This run uses the ASAP7 PDK with modified .lib files. The gates' delay, capacitance and power values were changed, so the results differ from those of the original ASAP7. The other PDK files (.lef, .gds, wire RC) are unchanged.

===== src/rtl/interval_timer_pkg.sv =====
// Shared types and helpers for the interval timer arbiter: FSM states,
// default width and the round-robin winner pick.
package interval_timer_pkg;

    localparam int WIDTH_DEFAULT = 8;
    localparam int MAX_REQ       = 8;

    typedef enum logic [1:0] {
        IDLE = 2'd0,
        RUN  = 2'd1,
        DONE = 2'd2
    } state_t;

    typedef struct packed {
        logic       valid;
        logic [2:0] idx;
    } pick_t;

    // Scans ptr+1, ptr+2, ... mod nreq; iterating the offsets downwards lets
    // the lowest offset with a request win by being assigned last.
    function automatic pick_t rr_pick(input logic [MAX_REQ-1:0] req,
                                      input logic [2:0]         ptr,
                                      input int                 nreq);
        pick_t p;
        int    idx;
        p = '0;
        for (int k = MAX_REQ; k >= 1; k--) begin
            if (k <= nreq) begin
                idx = (int'(ptr) + k) % nreq;
                if (req[idx]) begin
                    p.valid = 1'b1;
                    p.idx   = 3'(idx);
                end
            end
        end
        return p;
    endfunction

endpackage


===== src/rtl/interval_counter.sv =====
// Shared free-running interval up-counter with synchronous clear and enable;
// clear takes priority over enable.
module interval_counter #(
    parameter int WIDTH = 8
) (
    input  logic             clk,
    input  logic             reset,
    input  logic             clr,
    input  logic             en,
    output logic [WIDTH-1:0] count
);

    logic [WIDTH-1:0] count_q;
    logic [WIDTH-1:0] count_d;

    always_comb begin
        count_d = count_q;
        if (clr) begin
            count_d = '0;
        end else if (en) begin
            count_d = count_q + 1'b1;
        end
    end

    always_ff @(posedge clk or posedge reset) begin
        if (reset) begin
            count_q <= '0;
        end else begin
            count_q <= count_d;
        end
    end

    assign count = count_q;

endmodule


===== src/rtl/interval_timer_arbiter.sv =====
// Round-robin arbiter that lends the shared interval counter to one requester
// at a time, times its interval and pulses done on the terminal count.
module interval_timer_arbiter
    import interval_timer_pkg::*;
#(
    parameter int NREQ  = 4,
    parameter int WIDTH = WIDTH_DEFAULT
) (
    input  logic                    clk,
    input  logic                    reset,
    input  logic [NREQ-1:0]         req,
    input  logic [NREQ*WIDTH-1:0]   len,
    output logic [NREQ-1:0]         gnt,
    output logic [NREQ-1:0]         done,
    output logic                    busy,
    output logic [$clog2(NREQ)-1:0] owner,
    output logic [WIDTH-1:0]        count
);

    localparam int OW = $clog2(NREQ);

    // Handshake: req is a level held by the client until done, or dropped to
    // abandon; gnt is one-hot and registered, high for RUN plus the DONE cycle,
    // and done is a single-cycle pulse in that last granted cycle.
    state_t            state_q, state_d;
    logic [OW-1:0]     ptr_q, ptr_d;
    logic [OW-1:0]     owner_q, owner_d;
    logic [WIDTH-1:0]  len_q, len_d;
    logic [NREQ-1:0]   gnt_q, gnt_d;
    logic [NREQ-1:0]   done_q, done_d;
    logic              cnt_clr;
    logic              cnt_en;
    logic [MAX_REQ-1:0] req_ext;
    pick_t             pick;
    logic [NREQ-1:0]   one_hot_w;
    logic [WIDTH-1:0]  last_count;

    interval_counter #(.WIDTH(WIDTH)) u_counter (
        .clk   (clk),
        .reset (reset),
        .clr   (cnt_clr),
        .en    (cnt_en),
        .count (count)
    );

    always_comb begin
        req_ext           = '0;
        req_ext[NREQ-1:0] = req;
    end

    assign pick       = rr_pick(req_ext, 3'(ptr_q), NREQ);
    assign one_hot_w  = {{(NREQ-1){1'b0}}, 1'b1} << pick.idx;
    // len_q of zero wraps to all-ones here, giving a full 2^WIDTH interval.
    assign last_count = len_q - 1'b1;

    always_comb begin
        state_d = state_q;
        ptr_d   = ptr_q;
        owner_d = owner_q;
        len_d   = len_q;
        gnt_d   = gnt_q;
        done_d  = '0;
        cnt_clr = 1'b0;
        cnt_en  = 1'b0;
        case (state_q)
            IDLE: begin
                cnt_clr = 1'b1;
                if (pick.valid) begin
                    state_d = RUN;
                    owner_d = pick.idx[OW-1:0];
                    gnt_d   = one_hot_w;
                    len_d   = len[int'(pick.idx)*WIDTH +: WIDTH];
                end
            end
            RUN: begin
                if (!req[owner_q]) begin
                    state_d = IDLE;
                    ptr_d   = owner_q;
                    owner_d = '0;
                    gnt_d   = '0;
                    cnt_clr = 1'b1;
                end else if (count == last_count) begin
                    state_d = DONE;
                    done_d  = gnt_q;
                end else begin
                    cnt_en = 1'b1;
                end
            end
            DONE: begin
                state_d = IDLE;
                ptr_d   = owner_q;
                owner_d = '0;
                gnt_d   = '0;
                cnt_clr = 1'b1;
            end
            default: begin
                state_d = IDLE;
                owner_d = '0;
                gnt_d   = '0;
                cnt_clr = 1'b1;
            end
        endcase
    end

    always_ff @(posedge clk or posedge reset) begin
        if (reset) begin
            state_q <= IDLE;
            ptr_q   <= OW'(NREQ - 1);
            owner_q <= '0;
            len_q   <= '0;
            gnt_q   <= '0;
            done_q  <= '0;
        end else begin
            state_q <= state_d;
            ptr_q   <= ptr_d;
            owner_q <= owner_d;
            len_q   <= len_d;
            gnt_q   <= gnt_d;
            done_q  <= done_d;
        end
    end

    assign gnt   = gnt_q;
    assign done  = done_q;
    assign busy  = (state_q != IDLE);
    assign owner = owner_q;

endmodule


===== config.mk =====
export PLATFORM = asap7
export DESIGN_NAME = interval_timer_arbiter
export DESIGN_NICKNAME = d
export VERILOG_FILES = /design/src/rtl/interval_timer_pkg.sv /design/src/rtl/interval_counter.sv /design/src/rtl/interval_timer_arbiter.sv
export SDC_FILE = /design/constraint.sdc
export NUM_CORES = 1
export LEC_CHECK = 0
export BC_NLDM_LIB_FILES = /design/modified/asap7sc7p5t_AO_RVT_FF_nldm_211120.lib /design/modified/asap7sc7p5t_INVBUF_RVT_FF_nldm_220122.lib /design/modified/asap7sc7p5t_OA_RVT_FF_nldm_211120.lib /design/modified/asap7sc7p5t_SIMPLE_RVT_FF_nldm_211120.lib /design/modified/asap7sc7p5t_SEQ_RVT_FF_nldm_220123.lib
export BUFFER_PORTS_ARGS = -buffer_cell BUFx2_ASAP7_75t_R
export CAP_MARGIN = 20
export CORE_ASPECT_RATIO = 0.8
export CORE_MARGIN = 1
export CORE_UTILIZATION = 49
export CORNER = BC
export CTS_CLUSTER_SIZE = 30
export DETAILED_ROUTE_END_ITERATION = 10
export GPL_ROUTABILITY_DRIVEN = 0
export PLACE_DENSITY = 0.78
export SLEW_MARGIN = 0
export SYNTH_ARGS = -nofsm -noshare
export SYNTH_HDL_FRONTEND = slang
export SYNTH_SLANG_ARGS = --single-unit

===== constraint.sdc =====
# times in ps, capacitances in fF
create_clock -name clk -period 216 [get_ports clk]
set_input_delay 10.8 -clock clk [delete_from_list [all_inputs] [get_ports clk]]
set_output_delay 10.8 -clock clk [all_outputs]
set_load 2 [all_outputs]

===== asap7_excerpts/config.mk =====
# Excerpt of asap7/config.mk
# A value set with ?= is a default, which the design's own settings replace.
export DONT_USE_CELLS          = *x1p*_ASAP7* *xp*_ASAP7*
export DONT_USE_CELLS          += SDF* ICG*
export IO_PLACER_H             ?= M4
export IO_PLACER_V             ?= M5
export PLACE_DENSITY ?= 0.60
export MIN_ROUTING_LAYER       ?= M2
export MIN_CLK_ROUTING_LAYER   ?= M4
export MAX_ROUTING_LAYER       ?= M7

===== asap7_excerpts/tech.lef =====
# Excerpt of asap7/lef/asap7_tech_1x_201209.lef
LAYER M1
  TYPE ROUTING ;
  DIRECTION VERTICAL ;
  PITCH 0.036 ;
  WIDTH 0.018 ;
END M1
LAYER M2
  TYPE ROUTING ;
  DIRECTION HORIZONTAL ;
  WIDTH 0.018 ;
  PITCH 0.045 0.036 ;
END M2
LAYER M3
  TYPE ROUTING ;
  DIRECTION VERTICAL ;
  PITCH 0.036 ;
  WIDTH 0.018 ;
END M3
LAYER M4
  TYPE ROUTING ;
  DIRECTION HORIZONTAL ;
  PITCH 0.048 ;
  WIDTH 0.024 ;
END M4
LAYER M5
  TYPE ROUTING ;
  DIRECTION VERTICAL ;
  PITCH 0.048 ;
  WIDTH 0.024 ;
END M5
LAYER M6
  TYPE ROUTING ;
  DIRECTION HORIZONTAL ;
  PITCH 0.064 ;
  WIDTH 0.032 ;
END M6
LAYER M7
  TYPE ROUTING ;
  DIRECTION VERTICAL ;
  PITCH 0.064 ;
  WIDTH 0.032 ;
  TYPE ROUTING ;
  DIRECTION VERTICAL ;
END M7
# Excerpt of asap7/lef/asap7sc7p5t_28_R_1x_220121a.lef
SITE asap7sc7p5t
  CLASS CORE ;
  SIZE 0.054 BY 0.270 ;
END asap7sc7p5t

===== asap7_excerpts/setRC.tcl =====
# Excerpt of asap7/setRC.tcl
# Resistance in kohm and capacitance in fF, per um of wire. Final timing uses extracted values instead.
set_layer_rc -layer M2 -resistance 4.62311E-02 -capacitance 1.84542E-01
set_layer_rc -layer M3 -resistance 3.63251E-02 -capacitance 1.53955E-01
set_layer_rc -layer M4 -resistance 2.03083E-02 -capacitance 1.89434E-01
set_layer_rc -layer M5 -resistance 1.93005E-02 -capacitance 1.71593E-01
set_layer_rc -layer M6 -resistance 1.18619E-02 -capacitance 1.76146E-01
set_layer_rc -layer M7 -resistance 1.25311E-02 -capacitance 1.47030E-01
set_wire_rc -signal -resistance 3.23151E-02 -capacitance 1.73323E-01
set_wire_rc -clock -resistance 5.13971E-02 -capacitance 1.44549E-01

===== asap7_excerpts/modified/cells.lib =====
/* modified .lib: these are not the original PDK's values */
/* Excerpt of the modified library that the flow read. It holds, for a selection of cell families,
   the type with the most instances after synthesis of the first run. Some cells of the worst setup
   path after synthesis of the first run are included. Some of that path's arcs have their delay
   table, with only the index points near the path's slews and loads. Where several tables fit an
   arc's edges, the slowest sets its delay; tables that set no delay on this path are left out. The
   other tables are samples, cut to their first index points. Units and nominal conditions, the same
   in each file, are given once. Other cells, attributes and tables are omitted. */
/* /design/modified/asap7sc7p5t_AO_RVT_FF_nldm_211120.lib (modified) */
library (asap7sc7p5t_AO_RVT_FF_nldm_211120) {
  delay_model : table_lookup;
  capacitive_load_unit (1,ff);
  leakage_power_unit : "1pW";
  time_unit : "1ps";
  voltage_unit : "1V";
  input_threshold_pct_fall : 50;
  input_threshold_pct_rise : 50;
  nom_voltage : 0.77;
  output_threshold_pct_fall : 50;
  output_threshold_pct_rise : 50;
  slew_lower_threshold_pct_fall : 10;
  slew_lower_threshold_pct_rise : 10;
  slew_upper_threshold_pct_fall : 90;
  slew_upper_threshold_pct_rise : 90;
  lu_table_template (delay_template_7x7_x1) {
    variable_1 : input_net_transition;
    variable_2 : total_output_net_capacitance;
  }
  cell (AO21x1_ASAP7_75t_R) {
    area : 0.08748;
    leakage_power () {
      value : 45.1083;
    }
    pin (Y) {
      direction : output;
      function : "(A1 * A2) + (B)";
      timing () {
        related_pin : "A1";
        timing_sense : positive_unate;
        timing_type : combinational;
        cell_rise (delay_template_7x7_x1) {
          index_1 ("5, 10, 20");
          index_2 ("0.72, 1.44");
          values ( \
            "9.22912, 10.9317", \
            "9.88627, 11.5916", \
            "10.9743, 12.7109" \
          );
        }
      }
    }
    pin (A1) {
      direction : input;
      capacitance : 0.880411;
      rise_capacitance : 0.880411;
      fall_capacitance : 0.868468;
    }
    pin (A2) {
      direction : input;
      capacitance : 0.900526;
      rise_capacitance : 0.900526;
      fall_capacitance : 0.900281;
    }
    pin (B) {
      direction : input;
      capacitance : 0.900937;
      rise_capacitance : 0.890082;
      fall_capacitance : 0.900937;
    }
  }
}
/* /design/modified/asap7sc7p5t_INVBUF_RVT_FF_nldm_220122.lib (modified) */
library (asap7sc7p5t_INVBUF_RVT_FF_nldm_211120) {
  lu_table_template (delay_template_7x7_x1) {
    variable_1 : input_net_transition;
    variable_2 : total_output_net_capacitance;
  }
  power_lut_template (power_template_7x7_x1) {
    variable_1 : input_transition_time;
    variable_2 : total_output_net_capacitance;
  }
  cell (BUFx2_ASAP7_75t_R) {
    area : 0.0729;
    leakage_power () {
      value : 54.7965;
    }
    pin (Y) {
      direction : output;
      function : "A";
    }
    pin (A) {
      direction : input;
      capacitance : 0.744384;
      rise_capacitance : 0.744384;
      fall_capacitance : 0.743951;
    }
  }
  cell (BUFx6f_ASAP7_75t_R) {
    area : 0.1458;
    pin (Y) {
      direction : output;
      function : "A";
      timing () {
        related_pin : "A";
        timing_sense : positive_unate;
        timing_type : combinational;
        cell_rise (delay_template_7x7_x1) {
          index_1 ("10, 20");
          index_2 ("11.52, 23.04");
          values ( \
            "18.7459, 24.5703", \
            "21.5187, 27.3784" \
          );
        }
      }
    }
    pin (A) {
      direction : input;
      capacitance : 1.71978;
      rise_capacitance : 1.71978;
      fall_capacitance : 1.71521;
    }
  }
  cell (INVx1_ASAP7_75t_R) {
    area : 0.04374;
    leakage_power () {
      value : 14.6773;
    }
    pin (Y) {
      direction : output;
      function : "!A";
      timing () {
        related_pin : "A";
        timing_sense : negative_unate;
        timing_type : combinational;
        cell_rise (delay_template_7x7_x1) {
          index_1 ("5, 10");
          index_2 ("0.72, 1.44");
          values ( \
            "4.68473, 6.46604", \
            "6.01789, 7.98289" \
          );
        }
      }
      internal_power () {
        related_pin : "A";
        rise_power (power_template_7x7_x1) {
          index_1 ("5, 10, 20");
          index_2 ("0.72, 1.44, 2.88");
          values ( \
            "0.132697, 0.136666, 0.139922", \
            "0.127764, 0.130153, 0.13257", \
            "0.129487, 0.130421, 0.131199" \
          );
        }
      }
    }
    pin (A) {
      direction : input;
      capacitance : 0.847808;
      rise_capacitance : 0.847761;
      fall_capacitance : 0.847808;
    }
  }
}
/* /design/modified/asap7sc7p5t_OA_RVT_FF_nldm_211120.lib (modified) */
library (asap7sc7p5t_OA_RVT_FF_nldm_211120) {
  lu_table_template (delay_template_7x7_x1) {
    variable_1 : input_net_transition;
    variable_2 : total_output_net_capacitance;
  }
  cell (OA211x2_ASAP7_75t_R) {
    area : 0.11664;
    leakage_power () {
      value : 47.2441;
    }
    pin (Y) {
      direction : output;
      function : "(A1 * B * C) + (A2 * B * C)";
      timing () {
        related_pin : "A1";
        timing_sense : positive_unate;
        timing_type : combinational;
        cell_rise (delay_template_7x7_x1) {
          index_1 ("5, 10");
          index_2 ("1.44, 2.88");
          values ( \
            "16.8423, 19.3518", \
            "18.0775, 20.5037" \
          );
        }
      }
    }
    pin (A1) {
      direction : input;
      capacitance : 0.595283;
      rise_capacitance : 0.590303;
      fall_capacitance : 0.595283;
    }
    pin (A2) {
      direction : input;
      capacitance : 0.627461;
      rise_capacitance : 0.627074;
      fall_capacitance : 0.627461;
    }
    pin (B) {
      direction : input;
      capacitance : 0.480719;
      rise_capacitance : 0.480719;
      fall_capacitance : 0.47332;
    }
    pin (C) {
      direction : input;
      capacitance : 0.491987;
      rise_capacitance : 0.491987;
      fall_capacitance : 0.483056;
    }
  }
}
/* /design/modified/asap7sc7p5t_SIMPLE_RVT_FF_nldm_211120.lib (modified) */
library (asap7sc7p5t_SIMPLE_RVT_FF_nldm_250407) {
  lu_table_template (delay_template_7x7) {
    variable_1 : input_net_transition;
    variable_2 : total_output_net_capacitance;
  }
  power_lut_template (power_template_7x7) {
    variable_1 : input_transition_time;
    variable_2 : total_output_net_capacitance;
  }
  cell (AND2x2_ASAP7_75t_R) {
    area : 0.08748;
    cell_leakage_power : 83.1644;
    leakage_power () {
      value : 83.1644;
    }
    pin (Y) {
      direction : output;
      function : "(A * B)";
      internal_power () {
        related_pin : "B";
        rise_power (power_template_7x7) {
          index_1 ("5, 10, 20");
          index_2 ("1.44, 2.88");
          values ( \
            "0.444655, 0.459504", \
            "0.437931, 0.45091", \
            "0.42947, 0.437498" \
          );
        }
      }
    }
    pin (A) {
      direction : input;
      capacitance : 0.797393;
      rise_capacitance : 0.797393;
      fall_capacitance : 0.781473;
    }
    pin (B) {
      direction : input;
      capacitance : 0.813586;
      rise_capacitance : 0.812356;
      fall_capacitance : 0.813586;
    }
  }
  cell (AND4x2_ASAP7_75t_R) {
    area : 0.11664;
    pin (Y) {
      direction : output;
      function : "(A * B * C * D)";
      timing () {
        related_pin : "D";
        timing_sense : positive_unate;
        timing_type : combinational;
        cell_rise (delay_template_7x7) {
          index_1 ("5, 10");
          index_2 ("1.44, 2.88, 5.76, 11.52");
          values ( \
            "26.2911, 29.5639, 34.8911, 43.8691", \
            "26.9154, 30.1883, 35.5136, 44.4924" \
          );
        }
      }
    }
    pin (A) {
      direction : input;
      capacitance : 0.926156;
      rise_capacitance : 0.924633;
      fall_capacitance : 0.926156;
    }
    pin (B) {
      direction : input;
      capacitance : 0.865235;
      rise_capacitance : 0.865235;
      fall_capacitance : 0.84983;
    }
    pin (C) {
      direction : input;
      capacitance : 0.862027;
      rise_capacitance : 0.862027;
      fall_capacitance : 0.846123;
    }
    pin (D) {
      direction : input;
      capacitance : 0.887028;
      rise_capacitance : 0.887028;
      fall_capacitance : 0.869788;
    }
  }
  cell (NAND2x1_ASAP7_75t_R) {
    area : 0.08748;
    cell_leakage_power : 56.2276;
    leakage_power () {
      value : 56.2276;
    }
    pin (Y) {
      direction : output;
      function : "(!A) + (!B)";
      timing () {
        related_pin : "A";
        timing_sense : negative_unate;
        timing_type : combinational;
        cell_rise (delay_template_7x7) {
          index_1 ("5, 10, 20");
          index_2 ("0.72, 1.44, 2.88");
          values ( \
            "9.53858, 12.0014, 16.7886", \
            "11.5546, 14.0321, 18.852", \
            "15.122, 18.0698, 23.0797" \
          );
        }
      }
    }
    pin (A) {
      direction : input;
      capacitance : 1.4782;
      rise_capacitance : 1.4782;
      fall_capacitance : 1.43207;
    }
    pin (B) {
      direction : input;
      capacitance : 1.48035;
      rise_capacitance : 1.47815;
      fall_capacitance : 1.48035;
    }
  }
  cell (NOR3x1_ASAP7_75t_R) {
    area : 0.16038;
    cell_leakage_power : 25.698;
    leakage_power () {
      value : 25.698;
    }
    pin (Y) {
      direction : output;
      function : "(!A * !B * !C)";
      timing () {
        related_pin : "A";
        timing_sense : negative_unate;
        timing_type : combinational;
        cell_rise (delay_template_7x7) {
          index_1 ("5, 10, 20");
          index_2 ("0.72, 1.44, 2.88");
          values ( \
            "7.85892, 10.2769, 14.9254", \
            "9.45505, 11.9054, 16.567", \
            "11.4716, 14.6972, 20.0429" \
          );
        }
      }
    }
    pin (A) {
      direction : input;
      capacitance : 1.42088;
      rise_capacitance : 1.42088;
      fall_capacitance : 1.41621;
    }
    pin (B) {
      direction : input;
      capacitance : 1.38253;
      rise_capacitance : 1.33375;
      fall_capacitance : 1.38253;
    }
    pin (C) {
      direction : input;
      capacitance : 1.34363;
      rise_capacitance : 1.28954;
      fall_capacitance : 1.34363;
    }
  }
  cell (OR3x1_ASAP7_75t_R) {
    area : 0.08748;
    cell_leakage_power : 33.4911;
    leakage_power () {
      value : 33.4911;
    }
    pin (Y) {
      direction : output;
      function : "(A) + (B) + (C)";
      timing () {
        related_pin : "C";
        timing_sense : positive_unate;
        timing_type : combinational;
        cell_rise (delay_template_7x7) {
          index_1 ("10, 20");
          index_2 ("0.72, 1.44");
          values ( \
            "10.3014, 12.0505", \
            "12.2336, 14.0073" \
          );
        }
      }
    }
    pin (A) {
      direction : input;
      capacitance : 0.843267;
      rise_capacitance : 0.843267;
      fall_capacitance : 0.841682;
    }
    pin (B) {
      direction : input;
      capacitance : 0.791011;
      rise_capacitance : 0.775883;
      fall_capacitance : 0.791011;
    }
    pin (C) {
      direction : input;
      capacitance : 0.833686;
      rise_capacitance : 0.81678;
      fall_capacitance : 0.833686;
    }
  }
  cell (TIEHIx1_ASAP7_75t_R) {
    area : 0.04374;
    cell_leakage_power : 0.371884;
    leakage_power () {
      value : 0.371884;
    }
    pin (H) {
      direction : output;
      function : "1";
    }
  }
  cell (XNOR2x1_ASAP7_75t_R) {
    area : 0.17496;
    pin (Y) {
      direction : output;
      function : "(A * B) + (!A * !B)";
      timing () {
        related_pin : "B";
        timing_sense : positive_unate;
        timing_type : combinational;
        when : "A";
        cell_rise (delay_template_7x7) {
          index_1 ("5, 10, 20");
          index_2 ("0.72, 1.44, 2.88");
          values ( \
            "10.1688, 11.1954, 12.9384", \
            "10.8257, 11.8493, 13.5949", \
            "12.0483, 13.0827, 14.8422" \
          );
        }
      }
    }
    pin (A) {
      direction : input;
      capacitance : 1.59716;
      rise_capacitance : 1.55475;
      fall_capacitance : 1.59716;
    }
    pin (B) {
      direction : input;
      capacitance : 1.61428;
      rise_capacitance : 1.6007;
      fall_capacitance : 1.61428;
    }
  }
  cell (XNOR2x2_ASAP7_75t_R) {
    area : 0.16038;
    cell_leakage_power : 126.579;
    leakage_power () {
      value : 126.579;
    }
    pin (Y) {
      direction : output;
      function : "(A * B) + (!A * !B)";
    }
    pin (A) {
      direction : input;
      capacitance : 1.02813;
      rise_capacitance : 1.02204;
      fall_capacitance : 1.02813;
    }
    pin (B) {
      direction : input;
      capacitance : 0.963623;
      rise_capacitance : 0.963623;
      fall_capacitance : 0.872306;
    }
  }
}
/* /design/modified/asap7sc7p5t_SEQ_RVT_FF_nldm_220123.lib (modified) */
library (asap7sc7p5t_SEQ_RVT_FF_nldm_220123) {
  lu_table_template (delay_template_7x7) {
    variable_1 : input_net_transition;
    variable_2 : total_output_net_capacitance;
  }
  power_lut_template (passive_power_template_7x1) {
    variable_1 : input_transition_time;
  }
  cell (DFFASRHQNx1_ASAP7_75t_R) {
    area : 0.37908;
    leakage_power () {
      value : 141.097;
    }
    pin (QN) {
      direction : output;
      function : "IQN";
      timing () {
        related_pin : "CLK";
        timing_sense : non_unate;
        timing_type : rising_edge;
        cell_rise (delay_template_7x7) {
          index_1 ("5, 10");
          index_2 ("2.88, 5.76, 11.52");
          values ( \
            "37.0443, 44.7867, 57.9571", \
            "38.2667, 46.0075, 59.2075" \
          );
        }
      }
    }
    pin (CLK) {
      direction : input;
      capacitance : 0.538373;
      rise_capacitance : 0.538373;
      fall_capacitance : 0.538165;
      internal_power () {
        when : "(!D * !RESETN * !SETN * !QN)";
        rise_power (passive_power_template_7x1) {
          index_1 ("5, 10");
          values ( \
            "0.16725, 0.16483" \
          );
        }
      }
    }
    pin (D) {
      direction : input;
      capacitance : 0.667069;
      rise_capacitance : 0.667069;
      fall_capacitance : 0.663947;
    }
    pin (RESETN) {
      direction : input;
      capacitance : 0.859113;
      rise_capacitance : 0.859113;
      fall_capacitance : 0.856324;
    }
    pin (SETN) {
      direction : input;
      capacitance : 1.24597;
      rise_capacitance : 1.24346;
      fall_capacitance : 1.24597;
    }
    ff (IQN,IQNN) {
      clear : "!SETN";
      clocked_on : "CLK";
      next_state : "!D";
      preset : "!RESETN";
    }
  }
}

# results with the modified .lib
# Yosys cells after proc, flatten, opt, wreduce, memory -nomap -nowiden
# Index checks and enable logic that the tools add are counted.
# totals
output_inout_bits	19
ff_bits	30
elab_cells	82
# op_classes
n_eq_ne	6
bitwise	4
add_sub_neg	6
n_shift	2
muxes	40
magnitude_cmp	5
n_reduce_logical	12
# ops
cell	count
$mux W4	9
$shiftx A32 B7 Y8	1
$lt A3 B5 Y1 const B	4
$mux W8	2
$mux W1	14
$bmux W1 S3	4
$mux W2	6
$pmux W2 S2	3
$add A8 B1 Y8 const B	1
$eq A8 B8 Y1	1
$pmux W4 S2	1
$reduce_and A2 Y1	4
$reduce_or A2 Y1	4
$sub A8 B1 Y8 const B	1
$reduce_bool A2 Y1	3
$add A2 B1 Y2 const B	2
$add A2 B2 Y2 const B	2
$and A1 B1 Y1 const A	4
$ne A2 B2 Y1 const B	2
$shl A1 B3 Y4 const A	1
$lt A2 B3 Y1 const B	1
$ne A3 B3 Y1 const B	1
$bmux W1 S2	1
$eq A2 B1 Y1 const B	1
2 further kinds	2

# Longest topological paths before layout
# Gate-level depths: netlist of the first run.
# depth
ltp_word	13
ltp_mapped	8
depth_no_buf	6

# Cells and area by module
# Synthesis of the first run repeated with hierarchy kept, for this count alone.
# hier_totals
hier_cells	219
hier_area_um2	29.466
# by_module_without_submodules
module	instances	seq_area_each_um2	area_each_um2	cells_each
interval_timer_arbiter	1	8.340	23.459	176
interval_counter	1	3.033	6.007	43

# Worst setup path before layout of the first run
# No wires, ideal clock.
# synth_timing
path_kind	reg2reg
from	register len_q[1]
to	register u_counter.count_q[0] (netlist: u_counter.count[0])
required_ps	204.3
t_arrival_ps	202.8
path_stages_with_launch	8
n_path_buf	1
setup_ps	11.7
synth_period_minus_slack_ps	214.5
setup_slack_ps	1.5
cell_sequence	DFFASRHQNx1 > AND5x2 > AND5x1 > OR3x1 > AND4x2 > BUFx6f > XNOR2x1 > AND2x2
# synth_between
elab_chain_len	6
# synth_lines
element	line_no	rtl
from (decl)	interval_timer_arbiter.sv:28	logic [WIDTH-1:0] len_q, len_d;
from (signal assigned)	interval_timer_arbiter.sv:117	len_q <= len_d;
$sub A8 B1 Y8	interval_timer_arbiter.sv:54	assign last_count = len_q - 1'b1;
$eq A8 B8 Y1	interval_timer_arbiter.sv:82	end else if (count == last_count) begin
$mux W1	interval_timer_arbiter.sv:82	
$mux W1	interval_timer_arbiter.sv:76	if (!req[owner_q]) begin
$mux W1	interval_timer_arbiter.sv:65	case (state_q)
$reduce_bool A2 Y1 (no source line)	--	
to (signal assigned)	interval_counter.sv:29	count_q <= count_d;
to (decl)	interval_counter.sv:13	logic [WIDTH-1:0] count_q;
# Every way passes these cells.
# A chain may end at the register's enable or synchronous reset.

# Worst setup path after layout of the first run
# Same ends and word-level chain as after synthesis.

# The excerpt's cells in the synthesized netlist of the first run
# synth_cell_usage
lib_cell	count	area_um2
INVx1	32	1.400
DFFASRHQNx1	30	11.372
AND2x2	21	1.837
NAND2x1	15	1.312
OA211x2	10	1.166
AO21x1	10	0.875
OR3x1	7	0.612
XNOR2x2	6	0.962
BUFx2	6	0.437
NOR3x1	2	0.321
BUFx6f	2	0.292
AND4x2	2	0.233
XNOR2x1	1	0.175
TIEHIx1	1	0.044
other types (15)	68	8.165
total	213	29.204

# Cell delays on the worst setup path before layout of the first run
# No wires, ideal clock.
# synth_path_start
path_kind	reg2reg
launch_clock_arrival_ps	0.0
# synth_arcs
lib_cell	pins	edge_in_out	input_transition_ps	fanout	load_fF	arc_delay_ps	out_arrival_ps
DFFASRHQNx1	CLK to QN	rise to rise	0.0	6	6.39	45.0	45.0
AND5x2	B to Y	rise to rise	37.9	4	3.79	35.5	80.6
AND5x1	D to Y	rise to rise	19.5	1	0.82	31.3	111.8
OR3x1	C to Y	rise to rise	13.4	1	0.89	11.4	123.2
AND4x2	D to Y	rise to rise	6.6	3	3.39	30.7	153.9
BUFx6f	A to Y	rise to rise	18.1	10	13.00	21.7	175.7
XNOR2x1	B to Y	rise to rise	17.9	1	0.81	11.9	187.6
AND2x2	B to Y	rise to rise	12.1	1	0.67	15.2	202.8
# synth_capture
t_arrival_ps	202.8
required_ps	204.3
setup_slack_ps	1.5

# results with the modified .lib
==> flow_summary.json, run 1 <==
{
  "status": "finished clean",
  "seq_area_frac_synth": 0.389,
  "start_util": 0.504,
  "drv_cap": 0,
  "cts.clk_slew.worst_paths_ps": 25,
  "die_y_um": 8.91,
  "fill_cells": 349,
  "insertion_delay_ps": 42,
  "rows": 25,
  "fp.coreArea_um2": 58.0,
  "drtAntennaViolNets": 0,
  "port_buffers": 56,
  "max_stage_delay_ps": 42,
  "yosysWarnings": 1,
  "crit_slowest_cell": "DFFASRHQNx1",
  "async_flop_share": 1.00,
  "worstSetupStartpointType": "flip-flop",
  "avgRoutedWirePerCell_um": 1.50,
  "syn2layout_area_growth_pct": 31.9,
  "tightest_slew_ps": 120,
  "ys_ff_latch": 30,
  "period_minus_slack_ps": 211,
  "track_usage": 0.0803,
  "final_common_cell": "BUFx2",
  "p_switching_uw": 596,
  "required_ps": 246,
  "viasPerCell": 5.84,
  "netlist_area_um2": 29.2,
  "maxSlewViolCount": 0,
  "vias": 2221,
  "drive_gt1_frac": 0.479,
  "cts-buffers-inserted": 5,
  "path_cells": "AND5x2, AND5x1, OR3x1, AND4x2, BUFx3, XNOR2x1, AND2x2",
  "grt_pass1_vias": 2187,
  "dpl.hpwl_um": 453,
  "grt_pass1_wl_um": 976,
  "clk_path_buf_depth": 2,
  "fin_util": 0.665,
  "p_leak_nw": 13.4,
  "grt.overflow.total": 0,
  "critPathCaptureType": "flip-flop",
  "max-slew-margin-rel": 0.626,
  "p_int_uw": 463,
  "p_per_area_mw_per_mm2": 27500,
  "mostFrequentLayoutCells": "BUFx2, INVx1, DFFASRHQNx1, TIEHIx1, AND2x2",
  "path_class": "reg -> reg",
  "setup_viol": 0,
  "p_clk_frac": 0.112,
  "switching_share": 0.563,
  "arrival_ps": 241,
  "hold_viol": 0,
  "rsz0062_at_grt": "false",
  "clock-skew-final_ps": 4.09,
  "synth_cell_types": 29,
  "postCtsSetupRepairBufs": 0,
  "setup-tns-final_ps": 0,
  "netlist_instances": 213,
  "final.period_utilization": 0.977,
  "design.die.area_um2": 94.7,
  "crit_path_max_fanout": 4,
  "max_freq_mhz": 4740,
  "wl_um": 570,
  "p_comb_frac": 0.679,
  "cts.sinks": 30,
  "power_frac_seq": 0.208,
  "synthFlopType": "DFFASRHQNx1",
  "num_antenna_cells": 0,
  "grt_max_degree": 20,
  "drcViolationCount": 0,
  "holdCritPathClass": "in -> async",
  "cts_root_buf": "BUFx2",
  "die_width_um": 10.6,
  "ir_drop_mv": 6.90,
  "htreeDepth": 2,
  "final_nets": 367,
  "io-pin-count": 57,
  "synth.avg_cell_area_um2": 0.137,
  "cts_resized": 0,
  "cts_tree": "done",
  "drtIter0Drc": 58,
  "first_pass_iters": 4
}
[Yosys cell counts (7+ instances only)]
cell	number	area [µm²]
OR3x1	7	0.612
NAND2x1	15	1.31
AND2x2	21	1.84
INVx1	32	1.40
OA211x2	10	1.17
OA21x2	8	0.816
AOI21x1	7	0.816
DFFASRHQNx1	30	11.4
OAI21x1	10	1.17
AND3x1	8	0.700
AO21x1	10	0.875
[sequential cells by signal (all words and copies together) (netlist names)]
signal	flops
done	4
gnt	4
len_q	8
owner	2
ptr_q	2
state_q	2
u_counter.count	8
[power by group through the flow]
stage / logic [mW] / registers (mW) / clock network [mW]
2_1_floorplan: 0.591 / 0.218 / 0
3_5_place_dp: 0.697 / 0.222 / 0
3_3_place_gp: 0.690 / 0.221 / 0
6_report: 0.720 / 0.221 / 0.119
4_1_cts: 0.722 / 0.221 / 0.119
5_1_grt: 0.753 / 0.227 / 0.125
[stage by stage]
stage                     cell area [µm²]  setup WS [ps]  power, mW  cells  hold slack, ps
final                                38.5           5.05       1.06    380           0.307
after global routing                 38.5          0.254       1.11    380           0.643
after CTS                            38.5           4.27       1.06    380           0.914
after detailed placement             36.4           9.05      0.919    352            28.0
after global placement               36.4           11.1      0.912    352            28.0
after floorplan                      30.5           1.46      0.809    242            13.5
[logic make-up (layout without fill, tap and decap cells)]
group / count (synthesis) / after routing / synth area share
and+or+nand+nor: 67 / 67 / 0.217
AOI/OAI and AO/OA: 61 / 61 / 0.247
buffers and inverters: 42 / 130 / 0.0789
DFF: 30 / 30 / 0.389
xor gates and xnor gates: 12 / 12 / 0.0664
other: 1 / 30 / 0.00150
[metal layers]
metal | wire length, µm | vias to the layer above | part of all wire | global-route usage
M7 | 0 | - | 0 | 0
M6 | 0 | 0 | 0 | 0
M5 | 16 | 0 | 0.028 | 0.0206
M4 | 81 | 17 | 0.14 | 0.0465
M3 | 246 | 113 | 0.43 | 0.143
M2 | 225 | 1166 | 0.39 | 0.185
M1 | - | 925 | - | -
[worst paths after layout]
kind | endpoint | startpoint | depth (start not counted) | slack (ps)
max | u_counter.count[0] | len_q[1] | 7 | 5
min | gnt[1] | reset | 2 | 0.3
max reg2reg | u_counter.count[0] | len_q[1] | 7 | 5
min reg2reg | gnt[0] | gnt[0] | 1 | 33
max in group asynchronous | u_counter.count[4] | reset | 3 | 154
min in group clk | len_q[5] | len[5] | 4 | 4
[worst max-delay path, delay by kind of cell (launching register included)]
| kind | cells | cell delay [ps] |
|---|---|---|
| and+or+nand+nor | 5 | 123 |
| DFF | 1 | 42 |
| xor gates and xnor gates | 1 | 12 |
| buffers and inverters | 1 | 21 |
[layout make-up]
cell class              instances  area [µm²]  share of cell area
repair buffers                 90        6.82               0.177
inverters                      32        1.40              0.0363
multi-input cells             140        15.5               0.402
well taps                      50        1.46              0.0379
flip-flops and latches         30        11.4               0.295
tie cells                      30        1.31              0.0341
clock buffers                   7       0.612              0.0159
clock inverters                 1      0.0583             0.00151
[what timing repair did]
item / CTS / global route
endpoints found under the setup margin: 0 / 0
hold buffers: 20 / 0
endpoints found under the hold margin: 8 / 0
Power figures use the tool's default switching activity.
==> run 2: changes to the inputs <==
==> constraint.sdc (replaced) <==
# times in ps, capacitances in fF
create_clock -name clk -period 216 [get_ports clk]
set_input_delay 43.2 -clock clk [delete_from_list [all_inputs] [get_ports clk]]
set_output_delay 43.2 -clock clk [all_outputs]
set_load 2 [all_outputs]
# results with the modified .lib
==> run 2 against run 1 <==
Net effect:
- first-iteration DRC count decreased by 19%
- clock-buffer cell count unchanged
- non-clock buffer count decreased by 20
- register-to-register slack about the same
- design area decreased by 3.6%
- via count decreased by 1.2%
- hold slack improved by 14 ps
- global-route usage decreased by 0.58 points
- critical path type unchanged
- total power decreased by 2.7%
==> flow_summary.json, run 2 (synthesis gave the netlist of run 1 again) <==
{
  "p_leak_nw": 12.9,
  "cts_root_buf": "BUFx2",
  "p_per_area_mw_per_mm2": 27800,
  "cts_resized": 0,
  "tightest_slew_ps": 87.7,
  "dp_slack_ps": 8.81,
  "dpl_cell_area_um2": 36.5,
  "path_class": "reg -> reg",
  "wl_um": 532,
  "worst_slack_ps": 5.35,
  "wl_m3_um": 222,
  "port_buffers": 56,
  "postCtsSetupRepairBufs": 0,
  "cts-hold-fix-buffers": 0,
  "grt_max_degree": 20,
  "setup_viol": 0,
  "fin_util": 0.641,
  "io-pin-count": 57,
  "track_usage": 0.0745,
  "avgRoutedWirePerCell_um": 1.48,
  "num_antenna_cells": 0,
  "setup.worst_path.start": "len_q[1]",
  "whs_ps": 14.4,
  "syn2layout_area_growth_pct": 27.1,
  "arrival_ps": 242,
  "start_util": 0.504,
  "viasPerCell": 6.10,
  "period_minus_slack_ps": 211,
  "rsz0062_at_grt": "false",
  "r2r-end": "u_counter.count[0]",
  "dr_wl_m4_um": 74,
  "ir_drop_mv": 6.15,
  "required_ps": 247,
  "crit_path_max_fanout": 4,
  "fill_cells": 324,
  "setup-tns-final_ps": 0,
  "maxSlewViolCount": 0,
  "cts.clk_slew.worst_paths_ps": 25,
  "endpoint": "u_counter.count[0]",
  "final_common_cell": "BUFx2",
  "clock-skew-final_ps": 3.52,
  "drt-m2-wl_um": 220,
  "holdCritPathClass": "in -> reg",
  "drtIter0Drc": 47,
  "final.period_utilization": 0.975,
  "multi_input_area_um2": 15.5,
  "final_nets": 347,
  "insertion_delay_ps": 42,
  "seq_area_um2": 11.4,
  "design.die.area_um2": 94.7,
  "max_freq_mhz": 4750,
  "reg2reg_depth": 7,
  "critPathCaptureType": "flip-flop",
  "design_area_um2": 37.1,
  "drive_gt1_frac": 0.445,
  "status": "finished clean",
  "fp.coreArea_um2": 58.0,
  "drv_cap": 0,
  "max-slew-margin-rel": 0.726,
  "reg2reg_slack_ps": 5,
  "vias": 2195,
  "worstSetupStartpointType": "flip-flop",
  "drtAntennaViolNets": 0,
  "cts.sinks": 30,
  "grt_pass1_wl_um": 908,
  "worstHoldPathCells": 3,
  "grt.overflow.total": 0,
  "reg2reg_from": "len_q[1]",
  "clk_path_buf_depth": 2,
  "cts_tree": "done",
  "first_pass_iters": 4,
  "rows": 25,
  "die_width_um": 10.6,
  "dpl.hpwl_um": 456,
  "drcViolationCount": 0,
  "grt_pass1_vias": 2048,
  "hold_viol": 0,
  "mostFrequentLayoutCells": "BUFx2, INVx1, DFFASRHQNx1, TIEHIx1, AND2x2",
  "htreeDepth": 2,
  "die_y_um": 8.91,
  "cts-buffers-inserted": 5
}
-- run 2: changes by cell type in the layout (fill, tap and decap cells not counted), sizes merged --
| cell | previous run | this run |
|---|---|---|
| BUF | 97 | 77 |
-- run 2: layer usage --
layer / track usage / part of all wire
M2: 0.174 / 0.41
M3: 0.129 / 0.42
M4: 0.0430 / 0.14
M5: 0.0211 / 0.026
M6: 0 / 0
M7: 0 / 0
-- run 2: worst max-delay path, cell delays in order, from the launching register on --
cell,delay (ps)
DFFASRHQNx1,43
AND5x2,34
AND5x1,32
OR3x1,12
AND4x2,31
BUFx3,21
XNOR2x1,12
AND2x2,15
-- run 2: worst min path at each step --
| stage | start | to | slack (ps) |
|---|---|---|---|
| after floorplan | gnt[0] | gnt[0] | 31 |
| after global placement | gnt[1] | gnt[1] | 32 |
| after detailed placement | gnt[1] | gnt[1] | 32 |
| after CTS | len[8] | len_q[0] | 14 |
| after global routing | len[14] | len_q[6] | 12 |
| final | len[8] | len_q[0] | 14 |
-- run 2: cell type report --
cell class	instances	area share
Clock buffer	7	0.0165
Clock inverter	1	0.00157
Inverter	32	0.0377
Multi-Input combinational cell	140	0.417
Sequential cell	30	0.306
Tap cell	50	0.0393
Tie cell	30	0.0353
Timing Repair Buffer	70	0.146
-- run 2: report_power, final --
group          switching, mW  total (mW)  internal [mW]  leakage (nW)
combinational          0.417       0.691          0.273          10.2
sequential            0.0906       0.222          0.131          2.40
clock                 0.0770       0.118         0.0410         0.275
total                  0.585        1.03          0.446          12.9
-- run 2: through the flow --
step | total power [mW] | std cells
2_1_floorplan | 0.809 | 242
3_3_place_gp | 0.910 | 352
3_5_place_dp | 0.918 | 352
4_1_cts | 1.04 | 360
5_1_grt | 1.08 | 360
6_report | 1.03 | 360
